==> src/rtl/mod_counter_ar_pkg.sv <==
// rtl/mod_counter_ar_pkg.sv - shared types and constants for the time-digit counter
// Purpose: auto-repeat FSM state type, default button timing for a 50 MHz
//          clock, and the standard modulos of the clock datapath stages.
// Ports:   none (package).
// Config:  MOD_COUNTER_BCD_OUT_EN is not used here.
package mod_counter_ar_pkg;

  typedef enum logic [1:0] {
    IDLE   = 2'd0,
    HOLD   = 2'd1,
    REPEAT = 2'd2
  } rpt_state_t;

  // Button timing at 50 MHz: 1 s before auto-repeat, then 5 steps per second.
  localparam int HOLD_CYCLES_50MHZ   = 50_000_000;
  localparam int REPEAT_CYCLES_50MHZ = 10_000_000;

  localparam int SEC_MOD  = 60;
  localparam int MIN_MOD  = 60;
  localparam int HOUR_MOD = 24;

endpackage

==> src/rtl/mod_counter_ar_if.sv <==
// rtl/mod_counter_ar_if.sv - control/status bundle of one counter stage
// Purpose: groups the stage controls (set mode, buttons, tick, load) and the
//          stage outputs (count, carry/borrow, at_zero, optional BCD digits).
// Ports:   master drives ctrl_set, inc, dec, tick_in, count_down, load,
//          load_val and observes count, carry_out, borrow_out, at_zero,
//          bcd_tens/bcd_ones; slave is the counter side.
// Config:  MOD_COUNTER_BCD_OUT_EN adds bcd_tens/bcd_ones.
interface mod_counter_ar_if #(
  parameter int WIDTH = 6
);

  logic             ctrl_set;
  logic             inc;
  logic             dec;
  logic             tick_in;
  logic             count_down;
  logic             load;
  logic [WIDTH-1:0] load_val;
  logic [WIDTH-1:0] count;
  logic             carry_out;
  logic             borrow_out;
  logic             at_zero;
`ifdef MOD_COUNTER_BCD_OUT_EN
  logic [3:0]       bcd_tens;
  logic [3:0]       bcd_ones;
`endif

  modport master (
    output ctrl_set, inc, dec, tick_in, count_down, load, load_val,
`ifdef MOD_COUNTER_BCD_OUT_EN
    input  bcd_tens, bcd_ones,
`endif
    input  count, carry_out, borrow_out, at_zero
  );

  modport slave (
    input  ctrl_set, inc, dec, tick_in, count_down, load, load_val,
`ifdef MOD_COUNTER_BCD_OUT_EN
    output bcd_tens, bcd_ones,
`endif
    output count, carry_out, borrow_out, at_zero
  );

endinterface

==> src/rtl/mod_counter_ar_autorepeat.sv <==
// rtl/mod_counter_ar_autorepeat.sv - press/hold/repeat step generator for one button
// Purpose: one step on the press, one more after HOLD_CYCLES of holding, then
//          one every REPEAT_CYCLES while the button stays down.
// Ports:   clk, rst_n (async, active-low); en (set mode and not blocked);
//          btn (level, debounced); step (one-cycle pulse, combinational).
// Config:  MOD_COUNTER_BCD_OUT_EN is not used here.
module btn_autorepeat
  import mod_counter_ar_pkg::*;
#(
  parameter int HOLD_CYCLES   = HOLD_CYCLES_50MHZ,
  parameter int REPEAT_CYCLES = REPEAT_CYCLES_50MHZ
) (
  input  logic clk,
  input  logic rst_n,
  input  logic en,
  input  logic btn,
  output logic step
);

  localparam int MAX_CYC = (HOLD_CYCLES > REPEAT_CYCLES) ? HOLD_CYCLES : REPEAT_CYCLES;
  localparam int TW      = (MAX_CYC > 1) ? $clog2(MAX_CYC) : 1;
  localparam logic [TW-1:0] HOLD_LAST   = TW'(HOLD_CYCLES - 1);
  localparam logic [TW-1:0] REPEAT_LAST = TW'(REPEAT_CYCLES - 1);

  rpt_state_t    r_state;
  rpt_state_t    w_state_nxt;
  logic [TW-1:0] r_timer;
  logic [TW-1:0] w_timer_nxt;
  logic          r_btn_q;
  logic          w_rise;

  // r_btn_q resets high so a button held through reset is not seen as a press.
  assign w_rise = btn & ~r_btn_q;

  always_ff @(posedge clk or negedge rst_n) begin
    if (!rst_n) begin
      r_state <= IDLE;
      r_timer <= '0;
      r_btn_q <= 1'b1;
    end else begin
      r_state <= w_state_nxt;
      r_timer <= w_timer_nxt;
      r_btn_q <= btn;
    end
  end

  always_comb begin
    w_state_nxt = r_state;
    w_timer_nxt = r_timer;
    step        = 1'b0;
    if (!en || !btn) begin
      w_state_nxt = IDLE;
      w_timer_nxt = '0;
    end else begin
      case (r_state)
        IDLE: begin
          if (w_rise) begin
            step        = 1'b1;
            w_state_nxt = HOLD;
            w_timer_nxt = '0;
          end
        end
        HOLD: begin
          if (r_timer == HOLD_LAST) begin
            step        = 1'b1;
            w_state_nxt = REPEAT;
            w_timer_nxt = '0;
          end else begin
            w_timer_nxt = r_timer + TW'(1);
          end
        end
        REPEAT: begin
          if (r_timer == REPEAT_LAST) begin
            step        = 1'b1;
            w_timer_nxt = '0;
          end else begin
            w_timer_nxt = r_timer + TW'(1);
          end
        end
        default: begin
          w_state_nxt = IDLE;
          w_timer_nxt = '0;
        end
      endcase
    end
  end

endmodule

==> src/rtl/mod_counter_ar.sv <==
// rtl/mod_counter_ar.sv - modulo-N up/down time digit with load and button auto-repeat
// Purpose: one cascadable stage of the clock datapath (sec/min/hour/...).
// Ports:   clk, rst_n (async, active-low); bus (slave): ctrl_set, inc, dec,
//          tick_in, count_down, load, load_val in; count, at_zero (registered),
//          carry_out, borrow_out (combinational), bcd_tens/bcd_ones out.
// Config:  MOD_COUNTER_BCD_OUT_EN enables registered BCD digits (MODULO <= 100).
module mod_counter_ar
  import mod_counter_ar_pkg::*;
#(
  parameter int MODULO        = SEC_MOD,
  parameter int WIDTH         = $clog2(MODULO),
  parameter int HOLD_CYCLES   = HOLD_CYCLES_50MHZ,
  parameter int REPEAT_CYCLES = REPEAT_CYCLES_50MHZ
) (
  input  logic            clk,
  input  logic            rst_n,
  mod_counter_ar_if.slave bus
);

  localparam logic [WIDTH-1:0] MAX_VAL = WIDTH'(MODULO - 1);

  logic [WIDTH-1:0] r_count;
  logic [WIDTH-1:0] w_count_nxt;
  logic [WIDTH-1:0] w_count_inc;
  logic [WIDTH-1:0] w_count_dec;
  logic             r_at_zero;
  logic             r_block;
  logic             w_both;
  logic             w_en;
  logic             w_inc_step;
  logic             w_dec_step;
  logic             w_tick;

  // Both buttons down locks out stepping until both are back up, so releasing
  // just one of them never produces a stray step.
  assign w_both = bus.inc & bus.dec;
  assign w_en   = bus.ctrl_set & ~w_both & ~r_block;

  always_ff @(posedge clk or negedge rst_n) begin
    if (!rst_n) begin
      r_block <= 1'b0;
    end else if (w_both) begin
      r_block <= 1'b1;
    end else if (!bus.inc && !bus.dec) begin
      r_block <= 1'b0;
    end
  end

  btn_autorepeat #(
    .HOLD_CYCLES  (HOLD_CYCLES),
    .REPEAT_CYCLES(REPEAT_CYCLES)
  ) u_inc_rpt (
    .clk  (clk),
    .rst_n(rst_n),
    .en   (w_en),
    .btn  (bus.inc),
    .step (w_inc_step)
  );

  btn_autorepeat #(
    .HOLD_CYCLES  (HOLD_CYCLES),
    .REPEAT_CYCLES(REPEAT_CYCLES)
  ) u_dec_rpt (
    .clk  (clk),
    .rst_n(rst_n),
    .en   (w_en),
    .btn  (bus.dec),
    .step (w_dec_step)
  );

  assign w_tick      = bus.tick_in & ~bus.ctrl_set;
  assign w_count_inc = (r_count == MAX_VAL) ? '0 : r_count + WIDTH'(1);
  assign w_count_dec = (r_count == '0) ? MAX_VAL : r_count - WIDTH'(1);

  always_comb begin
    w_count_nxt = r_count;
    if (bus.load) begin
      w_count_nxt = (bus.load_val > MAX_VAL) ? MAX_VAL : bus.load_val;
    end else if (w_inc_step) begin
      w_count_nxt = w_count_inc;
    end else if (w_dec_step) begin
      w_count_nxt = w_count_dec;
    end else if (w_tick) begin
      w_count_nxt = bus.count_down ? w_count_dec : w_count_inc;
    end
  end

  always_ff @(posedge clk or negedge rst_n) begin
    if (!rst_n) begin
      r_count   <= '0;
      r_at_zero <= 1'b1;
    end else begin
      r_count   <= w_count_nxt;
      r_at_zero <= (w_count_nxt == '0);
    end
  end

  assign bus.count      = r_count;
  assign bus.at_zero    = r_at_zero;
  assign bus.carry_out  = w_tick & ~bus.load & ~bus.count_down & (r_count == MAX_VAL);
  assign bus.borrow_out = w_tick & ~bus.load & bus.count_down & (r_count == '0);

`ifdef MOD_COUNTER_BCD_OUT_EN
  logic [3:0] r_bcd_tens;
  logic [3:0] r_bcd_ones;

  // Digits come from the next count so they change on the same edge as count.
  always_ff @(posedge clk or negedge rst_n) begin
    if (!rst_n) begin
      r_bcd_tens <= '0;
      r_bcd_ones <= '0;
    end else begin
      r_bcd_tens <= 4'(int'(w_count_nxt) / 10);
      r_bcd_ones <= 4'(int'(w_count_nxt) % 10);
    end
  end

  assign bus.bcd_tens = r_bcd_tens;
  assign bus.bcd_ones = r_bcd_ones;
`endif

endmodule

==> src/flat_wrapper.sv <==
// flat-port wrapper written by rule: the top's interface ports become plain ports
module mod_counter_ar_flat import mod_counter_ar_pkg::*;
#(
  parameter int MODULO        = SEC_MOD,
  parameter int WIDTH         = $clog2(MODULO),
  parameter int HOLD_CYCLES   = HOLD_CYCLES_50MHZ,
  parameter int REPEAT_CYCLES = REPEAT_CYCLES_50MHZ
)
  (clk, rst_n, bus_ctrl_set, bus_inc, bus_dec, bus_tick_in, bus_count_down, bus_load, bus_load_val, bus_count, bus_carry_out, bus_borrow_out, bus_at_zero);
  mod_counter_ar_if #(.WIDTH(WIDTH)) bus_i ();
  input  logic clk;
  input  logic rst_n;
  input wire logic [$bits(bus_i.ctrl_set)-1:0] bus_ctrl_set;
  input wire logic [$bits(bus_i.inc)-1:0] bus_inc;
  input wire logic [$bits(bus_i.dec)-1:0] bus_dec;
  input wire logic [$bits(bus_i.tick_in)-1:0] bus_tick_in;
  input wire logic [$bits(bus_i.count_down)-1:0] bus_count_down;
  input wire logic [$bits(bus_i.load)-1:0] bus_load;
  input wire logic [$bits(bus_i.load_val)-1:0] bus_load_val;
  output wire logic [$bits(bus_i.count)-1:0] bus_count;
  output wire logic [$bits(bus_i.carry_out)-1:0] bus_carry_out;
  output wire logic [$bits(bus_i.borrow_out)-1:0] bus_borrow_out;
  output wire logic [$bits(bus_i.at_zero)-1:0] bus_at_zero;
  assign bus_i.ctrl_set = bus_ctrl_set;
  assign bus_i.inc = bus_inc;
  assign bus_i.dec = bus_dec;
  assign bus_i.tick_in = bus_tick_in;
  assign bus_i.count_down = bus_count_down;
  assign bus_i.load = bus_load;
  assign bus_i.load_val = bus_load_val;
  assign bus_count = bus_i.count;
  assign bus_carry_out = bus_i.carry_out;
  assign bus_borrow_out = bus_i.borrow_out;
  assign bus_at_zero = bus_i.at_zero;
  mod_counter_ar #(.MODULO(MODULO), .WIDTH(WIDTH), .HOLD_CYCLES(HOLD_CYCLES), .REPEAT_CYCLES(REPEAT_CYCLES)) u_core (.clk(clk), .rst_n(rst_n), .bus(bus_i));
endmodule
==> config.mk <==
export PLATFORM = asap7
export DESIGN_NAME = mod_counter_ar_flat
export DESIGN_NICKNAME = d
export VERILOG_FILES = /design/src/rtl/mod_counter_ar_pkg.sv /design/src/rtl/mod_counter_ar_if.sv /design/src/rtl/mod_counter_ar_autorepeat.sv /design/src/rtl/mod_counter_ar.sv /design/src/flat_wrapper.sv
export SDC_FILE = /design/constraint.sdc
export NUM_CORES = 1
export LEC_CHECK = 0
export BUFFER_PORTS_ARGS = -buffer_cell BUFx2_ASAP7_75t_R
export CAP_MARGIN = 20
export CORE_AREA = 1.2 1.2 12.8 13
export CORNER = BC
export DETAILED_ROUTE_END_ITERATION = 16
export DIE_AREA = 0 0 14 14.2
export GPL_TIMING_DRIVEN = 0
export PLACE_DENSITY_LB_ADDON = 0.05
export SYNTH_ARGS = -nofsm -noshare
export SYNTH_HDL_FRONTEND = slang
export SYNTH_SLANG_ARGS = --single-unit
==> constraint.sdc <==
# times in ps, capacitances in fF
create_clock -name clk -period 530 [get_ports clk]
set_input_delay 26.5 -clock clk [delete_from_list [all_inputs] [get_ports clk]]
set_output_delay 26.5 -clock clk [all_outputs]
set_load 5 [all_outputs]
==> metrics.csv, run 1 <==
metric,value,unit
status,finished clean,
grt.overflow.total,0,
via_per_inst,6.902,
synth.top_cell.area_share,42.67,%
drive_above_1_share,24.49,%
cts_made_buffers,9,
yosysWarningCount,1,
syn_inst,433,
cp-end-kind,flip-flop,
finalCritPeriodShare,66.52,%
rsz0062_at_grt,no,
grt_pass1_vias,3919,
arrival,386,ps
path_delay_family,simple AND/OR/NAND/NOR gates,
diodes,0,
boundaryPins,23,
crit_path_start_kind,flip-flop,
synthDistinctLibCells,35,
worst-path-max-fanout,7,
synthTopCellsByArea,"DFFASRHQNx1, AND3x1, NAND2x1",
area_growth,15.86,%
cp_cell_sequence,"OR4x1, OR4x1, OR5x1, OR4x1, OR4x2, OR2x6, OR3x1, XOR2x2, AND2x4",
nNetsFinal,548,
cts-root-buf,BUFx4,
drv_slew,0,
final.setup.tns,0,ps
drtIter0Drc,129,
maxSlewHeadroom,28.19,%
grt_pass1_wl,1.816,mm
netlist_area,58.64,sq um
cts_hold_buf,4,
timing.critical_path.mode_cell,OR4x1,
vias,4314,
gp_congestion,0.5293,
drc_errors,0,
ant_nets,0,
hold_viol,0,
grt_use_total,7.085,%
ys.flop_type,DFFASRHQNx1,
tightest_slew,229.8,ps
ir_drop,0.001661,V
setup-violations-final,0,
ys_top_cells_by_count,"DFFASRHQNx1, AND3x1, NAND2x1",
numPortBuffers,21,
async_reset_ff_share,100.0,%
final_cells,625,
dp.cells,605,
rows,43,
cp_slowest_stage_delay,51,ps
skew,3.294,ps
hold_path.class,input port to flip-flop,
yosysTopAreaCell,DFFASRHQNx1,
max_freq,2836,MHz
wl_per_cell,1.771,microns
die_height,14.20,microns
yosysMostFrequentCell,DFFASRHQNx1,
final.min_clock_period,352.6,ps
hpwl,802,microns
avgSynthCellArea,0.1354,sq um
dr.pass1.iters,4,
clk_pin_slew,16,ps
insertion_delay,47,ps
cts_buffer_depth,2,
cts_tree,done,
path_class,flip-flop to flip-flop,
cp_slowest_cell,DFFASRHQNx1,
drv_cap,0,
postCtsSetupBuffers,0,
required,563,ps
coreArea,134.2,sq um
cts_resized,0,
p_leak,0.03230,uW
die-area,198.8,sq um
ys_seq_elements,66,
clock-sinks,66,
htreeDepth,3,
die_w,14,microns
cp.buffers_inverters,0,
ys_seq_area_share,42.67,%
grt_start_max_net_pins,67,
powerDensity,5193,nW/um^2
initial_utilization,43.71,%
wl,1.107,mm
[cell families after synthesis]
group	share of synthesized area, %
compound gates	12.33
xor+xnor	3.829
fa+ha+maj	0.2238
buf+inv	4.898
flops	42.67
other cells	0.07459
simple gates	35.98
[per-stage QoR]
| stage | power (uW) | util (%) | setup slack (ps) | hold slack (ps) | cell area [sq um] |
|---|---|---|---|---|---|
| 2_1_floorplan | 173.1 | - | 198.2 | 0.7083 | 61.48 |
| 3_3_place_gp | 188.3 | 48.84 | 183.3 | 34.74 | 65.52 |
| 3_5_place_dp | 188.5 | 48.84 | 182.7 | 34.50 | 65.52 |
| 4_1_cts | 355.0 | 50.64 | 179.0 | 1.116 | 67.94 |
| 5_1_grt | 364.4 | 50.64 | 171.2 | 1.744 | 67.94 |
| 6_report | 352.8 | 50.64 | 177.4 | 3.073 | 67.94 |
[worst reg2reg max path, stage by stage (launching register included)]
cell and delay [ps]:
DFFASRHQNx1 51, OR4x1 29, OR4x1 34, OR5x1 50
OR4x1 44, OR4x2 43, OR2x6 24, OR3x1 25
XOR2x2 27, AND2x4 13
[flip-flops by register name, indices dropped and copies added (netlist names)]
register / cells
u_core.u_dec_rpt.r_timer: 26
u_core.u_inc_rpt.r_timer: 26
u_core.bus.count: 6
u_core.u_dec_rpt.r_state: 2
u_core.u_inc_rpt.r_state: 2
u_core.bus.at_zero: 1
u_core.r_block: 1
u_core.u_dec_rpt.r_btn_q: 1
u_core.u_inc_rpt.r_btn_q: 1
[where the power goes]
group / internal, uW / total [uW] / switching [uW] / leakage, uW
sequential: 112 / 115 / 2.48 / 0.00672
clock: 97.2 / 167 / 69.4 / 0.00179
combinational: 28.4 / 71.6 / 43.1 / 0.0238
total: 238 / 353 / 115 / 0.0323
[path summary, 6_finish.rpt]
kind	start	end	slack, ps	cells after the start
setup / recovery	u_core.u_dec_rpt.r_timer[5]	u_core.u_dec_rpt.r_timer[23]	177	9
hold / removal	bus_load_val[3]	u_core.bus.count[3]	3	4
setup reg to reg	u_core.u_dec_rpt.r_timer[5]	u_core.u_dec_rpt.r_timer[23]	177	9
hold reg to reg	u_core.u_inc_rpt.r_timer[5]	u_core.u_inc_rpt.r_timer[5]	50	2
max in group asynchronous	rst_n	u_core.u_dec_rpt.r_btn_q	420	1
min in group asynchronous	rst_n	u_core.bus.count[4]	22	1
[cell type report]
class | instances | area (sq um)
tie cells | 66 | 2.887
inverters | 42 | 1.837
repair buffers | 25 | 1.823
well taps | 86 | 2.508
flip-flops and latches | 66 | 25.02
plain buffers | 14 | 1.035
multi-input cells | 310 | 30.71
clock buffers | 14 | 1.968
clock inverters | 2 | 0.1604
fillers | 743 | 66.22
[layout by cell type (no fill, tap or decap), drive strengths merged, types with 7 or more instances in the layout]
master      n
DFFASRHQN  66
TIEHI      66
AND3       59
BUF        53
NAND2      50
INV        44
OR3        28
OR2        21
AO21       20
AND2       20
OR4        19
OAI21      14
NOR2       11
XOR2       11
AND4       11
OA21        9
OR5         8
OA211       7
[routing by layer]
layer	wire length, microns	global-route usage, %
M4	69	1.378
M5	29	2.479
M7	0	0
M6	0	0
M3	555	14.43
M2	453	16.28
No activity file was read; power rests on OpenSTA's default activity.
==> run 2, diff against run 1 <==
--- a/config.mk
+++ b/config.mk
@@ -5,12 +5,13 @@
 export SDC_FILE = /design/constraint.sdc
 export NUM_CORES = 1
 export LEC_CHECK = 0
+export ABC_AREA = 1
 export BUFFER_PORTS_ARGS = -buffer_cell BUFx2_ASAP7_75t_R
 export CAP_MARGIN = 20
-export CORE_AREA = 1.2 1.2 12.8 13
+export CORE_AREA = 1.2 1.2 14 14.2
 export CORNER = BC
 export DETAILED_ROUTE_END_ITERATION = 16
-export DIE_AREA = 0 0 14 14.2
+export DIE_AREA = 0 0 15.2 15.4
 export GPL_TIMING_DRIVEN = 0
 export PLACE_DENSITY_LB_ADDON = 0.05
 export SYNTH_ARGS = -nofsm -noshare
==> constraint.sdc (replaced) <==
# times in ps, capacitances in fF
create_clock -name clk -period 354 [get_ports clk]
set_input_delay 17.7 -clock clk [delete_from_list [all_inputs] [get_ports clk]]
set_output_delay 17.7 -clock clk [all_outputs]
set_load 5 [all_outputs]
==> run 2 against run 1 <==
The flow now finishes with violations (hold timing). Wire length rose by 22%. First-iteration DRC count fell by 36%. Clock-buffer cell count fell by 2. Flip-flop and latch count did not move. Register-to-register slack got worse by 100 ps. Cell area rose by 21%. Clock skew fell by 0.31 ps. Critical path depth rose by 2. Global-route usage rose by 0.23 points. Total power rose by 34%. Via count rose by 18%. Cell count rose by 27%. Critical endpoint is now u_core.u_dec_rpt.r_timer[5]. Largest cell class unchanged. Highest routed layer unchanged.
==> metrics.csv, run 2 <==
metric,value,unit
diodes,0,
synth-compound-area-share,14.46,%
initial_utilization,44.75,%
ys_seq_area_share,34.57,%
maxSlewHeadroom,3.080,%
synth_comb_area_leader,simple AND/OR/NAND/NOR gates,
arrival,309,ps
drive_above_1_share,20.11,%
drv_slew,0,
numPortBuffers,21,
pwr-share-seq,36.8,%
final.min_clock_period,277.6,ps
drv_cap,0,
internal_power,304.2,uW
ys.flop_type,DFFASRHQNx1,
violations,hold timing,
ys_top_cells_by_count,"NAND2x1, INVx1, NOR2x1",
cp_slowest_cell,DFFASRHQNx1,
hold_ws,-14.98,ps
cts_resized,0,
avgSynthCellArea,0.1235,sq um
setup-violations-final,0,
rsz0062_at_grt,no,
cts_buffer_depth,2,
status,"finished, violations left",
mostFrequentLayoutCells,"NAND2x1, INVx1, NOR2x1, DFFASRHQNx1, TIEHIx1",
cts_tree,done,
via_per_inst,6.423,
synthSimpleGateAreaFrac,39.73,%
clk_pin_slew,16,ps
wl_per_cell,1.699,microns
final_core_util,50.78,%
synthAdderAreaFrac,0.1813,%
cp_cell_sequence,"INVx1, NOR2x1, NAND3x1, NOR3x1, AO21x1, INVx1, OA21x2, NAND2x2, NAND2x1, BUFx2, AND3x1",
hpwl,1.021,mm
cp-end-kind,flip-flop,
cts_made_buffers,9,
swShare,35.58,%
ir_drop,0.001718,V
path_class,flip-flop to flip-flop,
grt_pass1_vias,4814,
rows,47,
ys_seq_elements,66,
yosysWarningCount,1,
insertion_delay,46,ps
die_w,15.20,microns
worst-path-max-fanout,10,
switching_power,168.1,uW
async_reset_ff_share,100.0,%
final.setup.tns,0,ps
hold_viol,2,
skew,2.980,ps
yosysMostFrequentCell,NAND2x1,
p_leak,0.04068,uW
die_height,15.40,microns
die-area,234.1,sq um
grt_start_max_net_pins,67,
dr.pass1.iters,4,
max_freq,3602,MHz
netlist_area,72.38,sq um
synthTopCellsByArea,"DFFASRHQNx1, NAND2x1, NOR2x1",
nFillCells,897,
yosysTopAreaCell,DFFASRHQNx1,
coreArea,161.7,sq um
crit_path_start_kind,flip-flop,
total_power,472.4,uW
synthDistinctLibCells,37,
timing.critical_path.mode_cell,INVx1,
nNetsFinal,714,
synth_xor_xnor_area_share,3.324,%
r2r_setup_slack,76,ps
gp_congestion,0.5433,
cp.buffers_inverters,3,
powerDensity,5752,nW/um^2
cp_slowest_stage_delay,61,ps
final_common_cell,NAND2x1,
wl,1.351,mm
cts-root-buf,BUFx4,
grt_pass1_wl,2.243,mm
finalCritPeriodShare,78.41,%
htreeDepth,3,
vias,5106,
area_growth,13.48,%
final_cells,795,
path_delay_family,simple AND/OR/NAND/NOR gates,
grt_use_total,7.312,%
grt.overflow.total,0,
clkPwrFrac,40.1,%
clock-sinks,66,
drtIter0Drc,82,
dp.cells,766,
hold_path.class,input port to asynchronous set/reset pin,
boundaryPins,23,
tightest_slew,310.1,ps
postCtsSetupBuffers,0,
required,386,ps
syn_inst,586,
combPwrFrac,23.1,%
ant_nets,0,
synth.top_cell.area_share,34.57,%
drc_errors,0,
## run 2: cell count changes after synthesis, moves of 6 or more
cell / delta
OR4x1: -15
AND2x2: +6
OR2x2: -18
INVx1: +46
OR3x1: -27
OA211x2: -6
AOI21x1: +22
NAND2x1: +50
NOR2x1: +59
AND3x1: -7
OAI22x1: +10
NOR2x2: +7
OR5x1: -8
## run 2: layer usage
metal  GRT usage, %  routed length [microns]  vias to the layer above
M1                -                        -                     2050
M2            16.58                      544                     2851
M3            15.25                      700                      176
M4            1.605                       74                       29
M5            2.021                       32                        0
M6                0                        0                        0
M7                0                        0                        -
## run 2: cells by family after synthesis
kind of cell | count (synthesis)
AOI/OAI and AO/OA | 91
xor gates and xnor gates | 15
adders and majority gates | 1
buffers and inverters | 109
DFF | 66
other | 1
and+or+nand+nor | 303
## run 2: area by class of cell
cell class	instances	area [sq um]	share of cell area (%)
multi-input combinational	410	41.76	50.84
sequential	66	25.02	30.46
inverter	94	4.214	5.130
tie	66	2.887	3.515
timing repair buffer	38	2.770	3.373
tap	94	2.741	3.337
clock buffer	12	1.400	1.704
buffer	15	1.341	1.633
## run 2: through the flow
stage	cell area, sq um	hold slack, ps	setup WS (ps)
finish	82.13	-14.98	76.41
global route	82.13	3.518	67.06
CTS	82.13	1.228	77.03
detailed placement	79.49	23.78	80.49
global placement	79.49	24.00	80.69
floorplan	75.22	-8.092	102.7
## run 2: power by group through the flow
stage / logic, uW / clock network, uW / registers [uW]
floorplan: 84.3 / 0 / 177
global placement: 104 / 0 / 178
detailed placement: 105 / 0 / 178
CTS: 109 / 195 / 174
global route: 115 / 203 / 174
finish: 109 / 189 / 174
## run 2: path summary, 6_finish.rpt
check / startpoint / end / cells after the start
hold reg to reg: u_core.u_inc_rpt.r_timer[20] / u_core.u_inc_rpt.r_timer[20] / 1
setup / recovery: u_core.u_dec_rpt.r_timer[16] / u_core.u_dec_rpt.r_timer[5] / 11
setup reg to reg: u_core.u_dec_rpt.r_timer[16] / u_core.u_dec_rpt.r_timer[5] / 11
max in group asynchronous: rst_n / u_core.u_inc_rpt.r_btn_q / 1
min in group clk: bus_load / u_core.bus.count[0] / 5
hold / removal: rst_n / u_core.bus.count[1] / 1
## run 2: repair_timing
action,CTS,global route
hold buffers,17,0
endpoints found under the setup margin,0,0
hold endpoints to repair,10,0
==> run 3, diff against run 2 <==
==> constraint.sdc (replaced) <==
# times in ps, capacitances in fF
create_clock -name clk -period 280 [get_ports clk]
set_input_delay 14 -clock clk [delete_from_list [all_inputs] [get_ports clk]]
set_output_delay 14 -clock clk [all_outputs]
set_load 5 [all_outputs]
==> run 3 against run 2 <==
The flow still finishes with violations (hold timing). Register-to-register slack worse by 66 ps. Global-route usage hardly changed. First-iteration DRC count is 12% lower. Critical path depth is 1 lower. Flip-flop and latch count stayed put.
==> metrics.csv, run 3 (synthesis results as in run 2) <==
metric,value,unit
status,"finished, violations left",
violations,hold timing,
grt.overflow.total,0,
max_freq,3716,MHz
grt_use_total,7.300,%
drv_slew,0,
drtIter0Drc,72,
numPortBuffers,21,
grt_start_max_net_pins,67,
hold_path.class,input port to asynchronous set/reset pin,
final.min_clock_period,269.1,ps
final_core_util,51.47,%
total_power,597.7,uW
hpwl,1.021,mm
cts_tree,done,
grt_pass1_wl,2.241,mm
wl_per_cell,1.686,microns
worst-path-max-fanout,10,
wl_m4,75,microns
die_w,15.20,microns
swShare,35.54,%
nFillCells,894,
skew,2.878,ps
required,312,ps
powerDensity,7181,nW/um^2
crit_path_start_kind,flip-flop,
cts_buffer_depth,2,
initial_utilization,44.75,%
cts-root-buf,BUFx4,
arrival,301,ps
final.setup.tns,0,ps
final_common_cell,NAND2x1,
nNetsFinal,726,
tightest_slew,314.6,ps
mostFrequentLayoutCells,"NAND2x1, INVx1, NOR2x1, DFFASRHQNx1, TIEHIx1",
via_per_inst,6.363,
diodes,0,
top_usage_layer,M2,
dr.pass1.iters,4,
drc_errors,0,
wl,1.361,mm
grtUsagem4,1.605,%
cp-end-kind,flip-flop,
clock-sinks,66,
wl_m2,546,microns
gp_congestion,0.5433,
insertion_delay,46,ps
vias,5135,
ir_drop,0.002159,V
wl_m3,708,microns
hold_viol,5,
htreeDepth,3,
final_cells,807,
gr-usage-m2,16.52,%
drv_cap,0,
area_growth,15.01,%
r2r_setup_slack,11,ps
path_class,flip-flop to flip-flop,
coreArea,161.7,sq um
pwr-share-seq,36.7,%
cts_made_buffers,9,
grt_pass1_vias,4817,
rows,47,
maxSlewHeadroom,1.687,%
die-area,234.1,sq um
die_height,15.40,microns
clkPwrFrac,40.0,%
drive_above_1_share,21.46,%
hold_ws,-18.68,ps
dp.cells,766,
setup-violations-final,0,
combPwrFrac,23.3,%
clk_pin_slew,16,ps
p_leak,0.04258,uW
rsz0062_at_grt,no,
boundaryPins,23,
grt_util_m3,15.28,%
ant_nets,0,
finalCritPeriodShare,96.10,%
switching_power,212.4,uW
internal_power,385.3,uW
## run 3: cell count changes in the layout (fill, tap and decap cells not counted), sizes merged
cell and change:
BUF +12
## run 3: layout make-up
| type | count | area (sq um) | area share [%] |
|---|---|---|---|
| Buffer | 15 | 1.341 | 1.611 |
| Inverter | 94 | 4.214 | 5.062 |
| Sequential cell | 66 | 25.02 | 30.06 |
| Tap cell | 94 | 2.741 | 3.293 |
| Clock buffer | 12 | 1.400 | 1.682 |
| Multi-Input combinational cell | 410 | 41.76 | 50.17 |
| Tie cell | 66 | 2.887 | 3.468 |
| Timing Repair Buffer | 50 | 3.878 | 4.659 |
## run 3: critical path: stages (launching register included)
cell         delay [ps]
DFFASRHQNx1          51
NOR2x1               25
NAND2x1              23
NOR3x1               22
AO21x1               23
INVx1                 7
OA21x2               20
NAND2x2              14
NAND2x1              15
BUFx2                28
AND3x1               22
## run 3: power groups by stage
stage                     Sequential (uW)  Combinational [uW]  Clock [uW]
after floorplan                       224                 107           0
after global placement                225                 132           0
after detailed placement              225                 132           0
after CTS                             220                 138         246
after global routing                  220                 146         257
final                                 220                 139         239
## run 3: path summary, 6_finish.rpt
kind                                              start                            to  cells after the start
setup / recovery           u_core.u_dec_rpt.r_timer[21]   u_core.u_dec_rpt.r_timer[5]                     10
hold / removal                                    rst_n           u_core.bus.count[1]                      1
setup reg to reg           u_core.u_dec_rpt.r_timer[21]   u_core.u_dec_rpt.r_timer[5]                     10
hold reg to reg            u_core.u_inc_rpt.r_timer[20]  u_core.u_inc_rpt.r_timer[20]                      1
max in group asynchronous                         rst_n      u_core.u_inc_rpt.r_btn_q                      1
min in group clk                               bus_load           u_core.bus.count[0]                      5
## run 3: timing repair
item                                    in CTS  in global routing
hold buffers                                17                  0
endpoints found under the setup margin       0                 29
resized for setup                            0                  0
setup buffers                                0                 12
hold endpoints to repair                    10                  0
## run 3: metrics by stage
stage | setup slack, ps | cell area, sq um
after floorplan | 28.75 | 75.22
after global placement | 6.691 | 79.49
after detailed placement | 6.493 | 79.49
after CTS | 3.035 | 82.13
after global routing | 0.2567 | 83.24
final | 10.91 | 83.24
## run 3: metal layers
metal | vias up | share of wire (%)
M2 | 2853 | 40
M6 | 0 | 0
M7 | - | 0
M3 | 179 | 52
M4 | 29 | 5.5
M1 | 2074 | -
M5 | 0 | 2.3
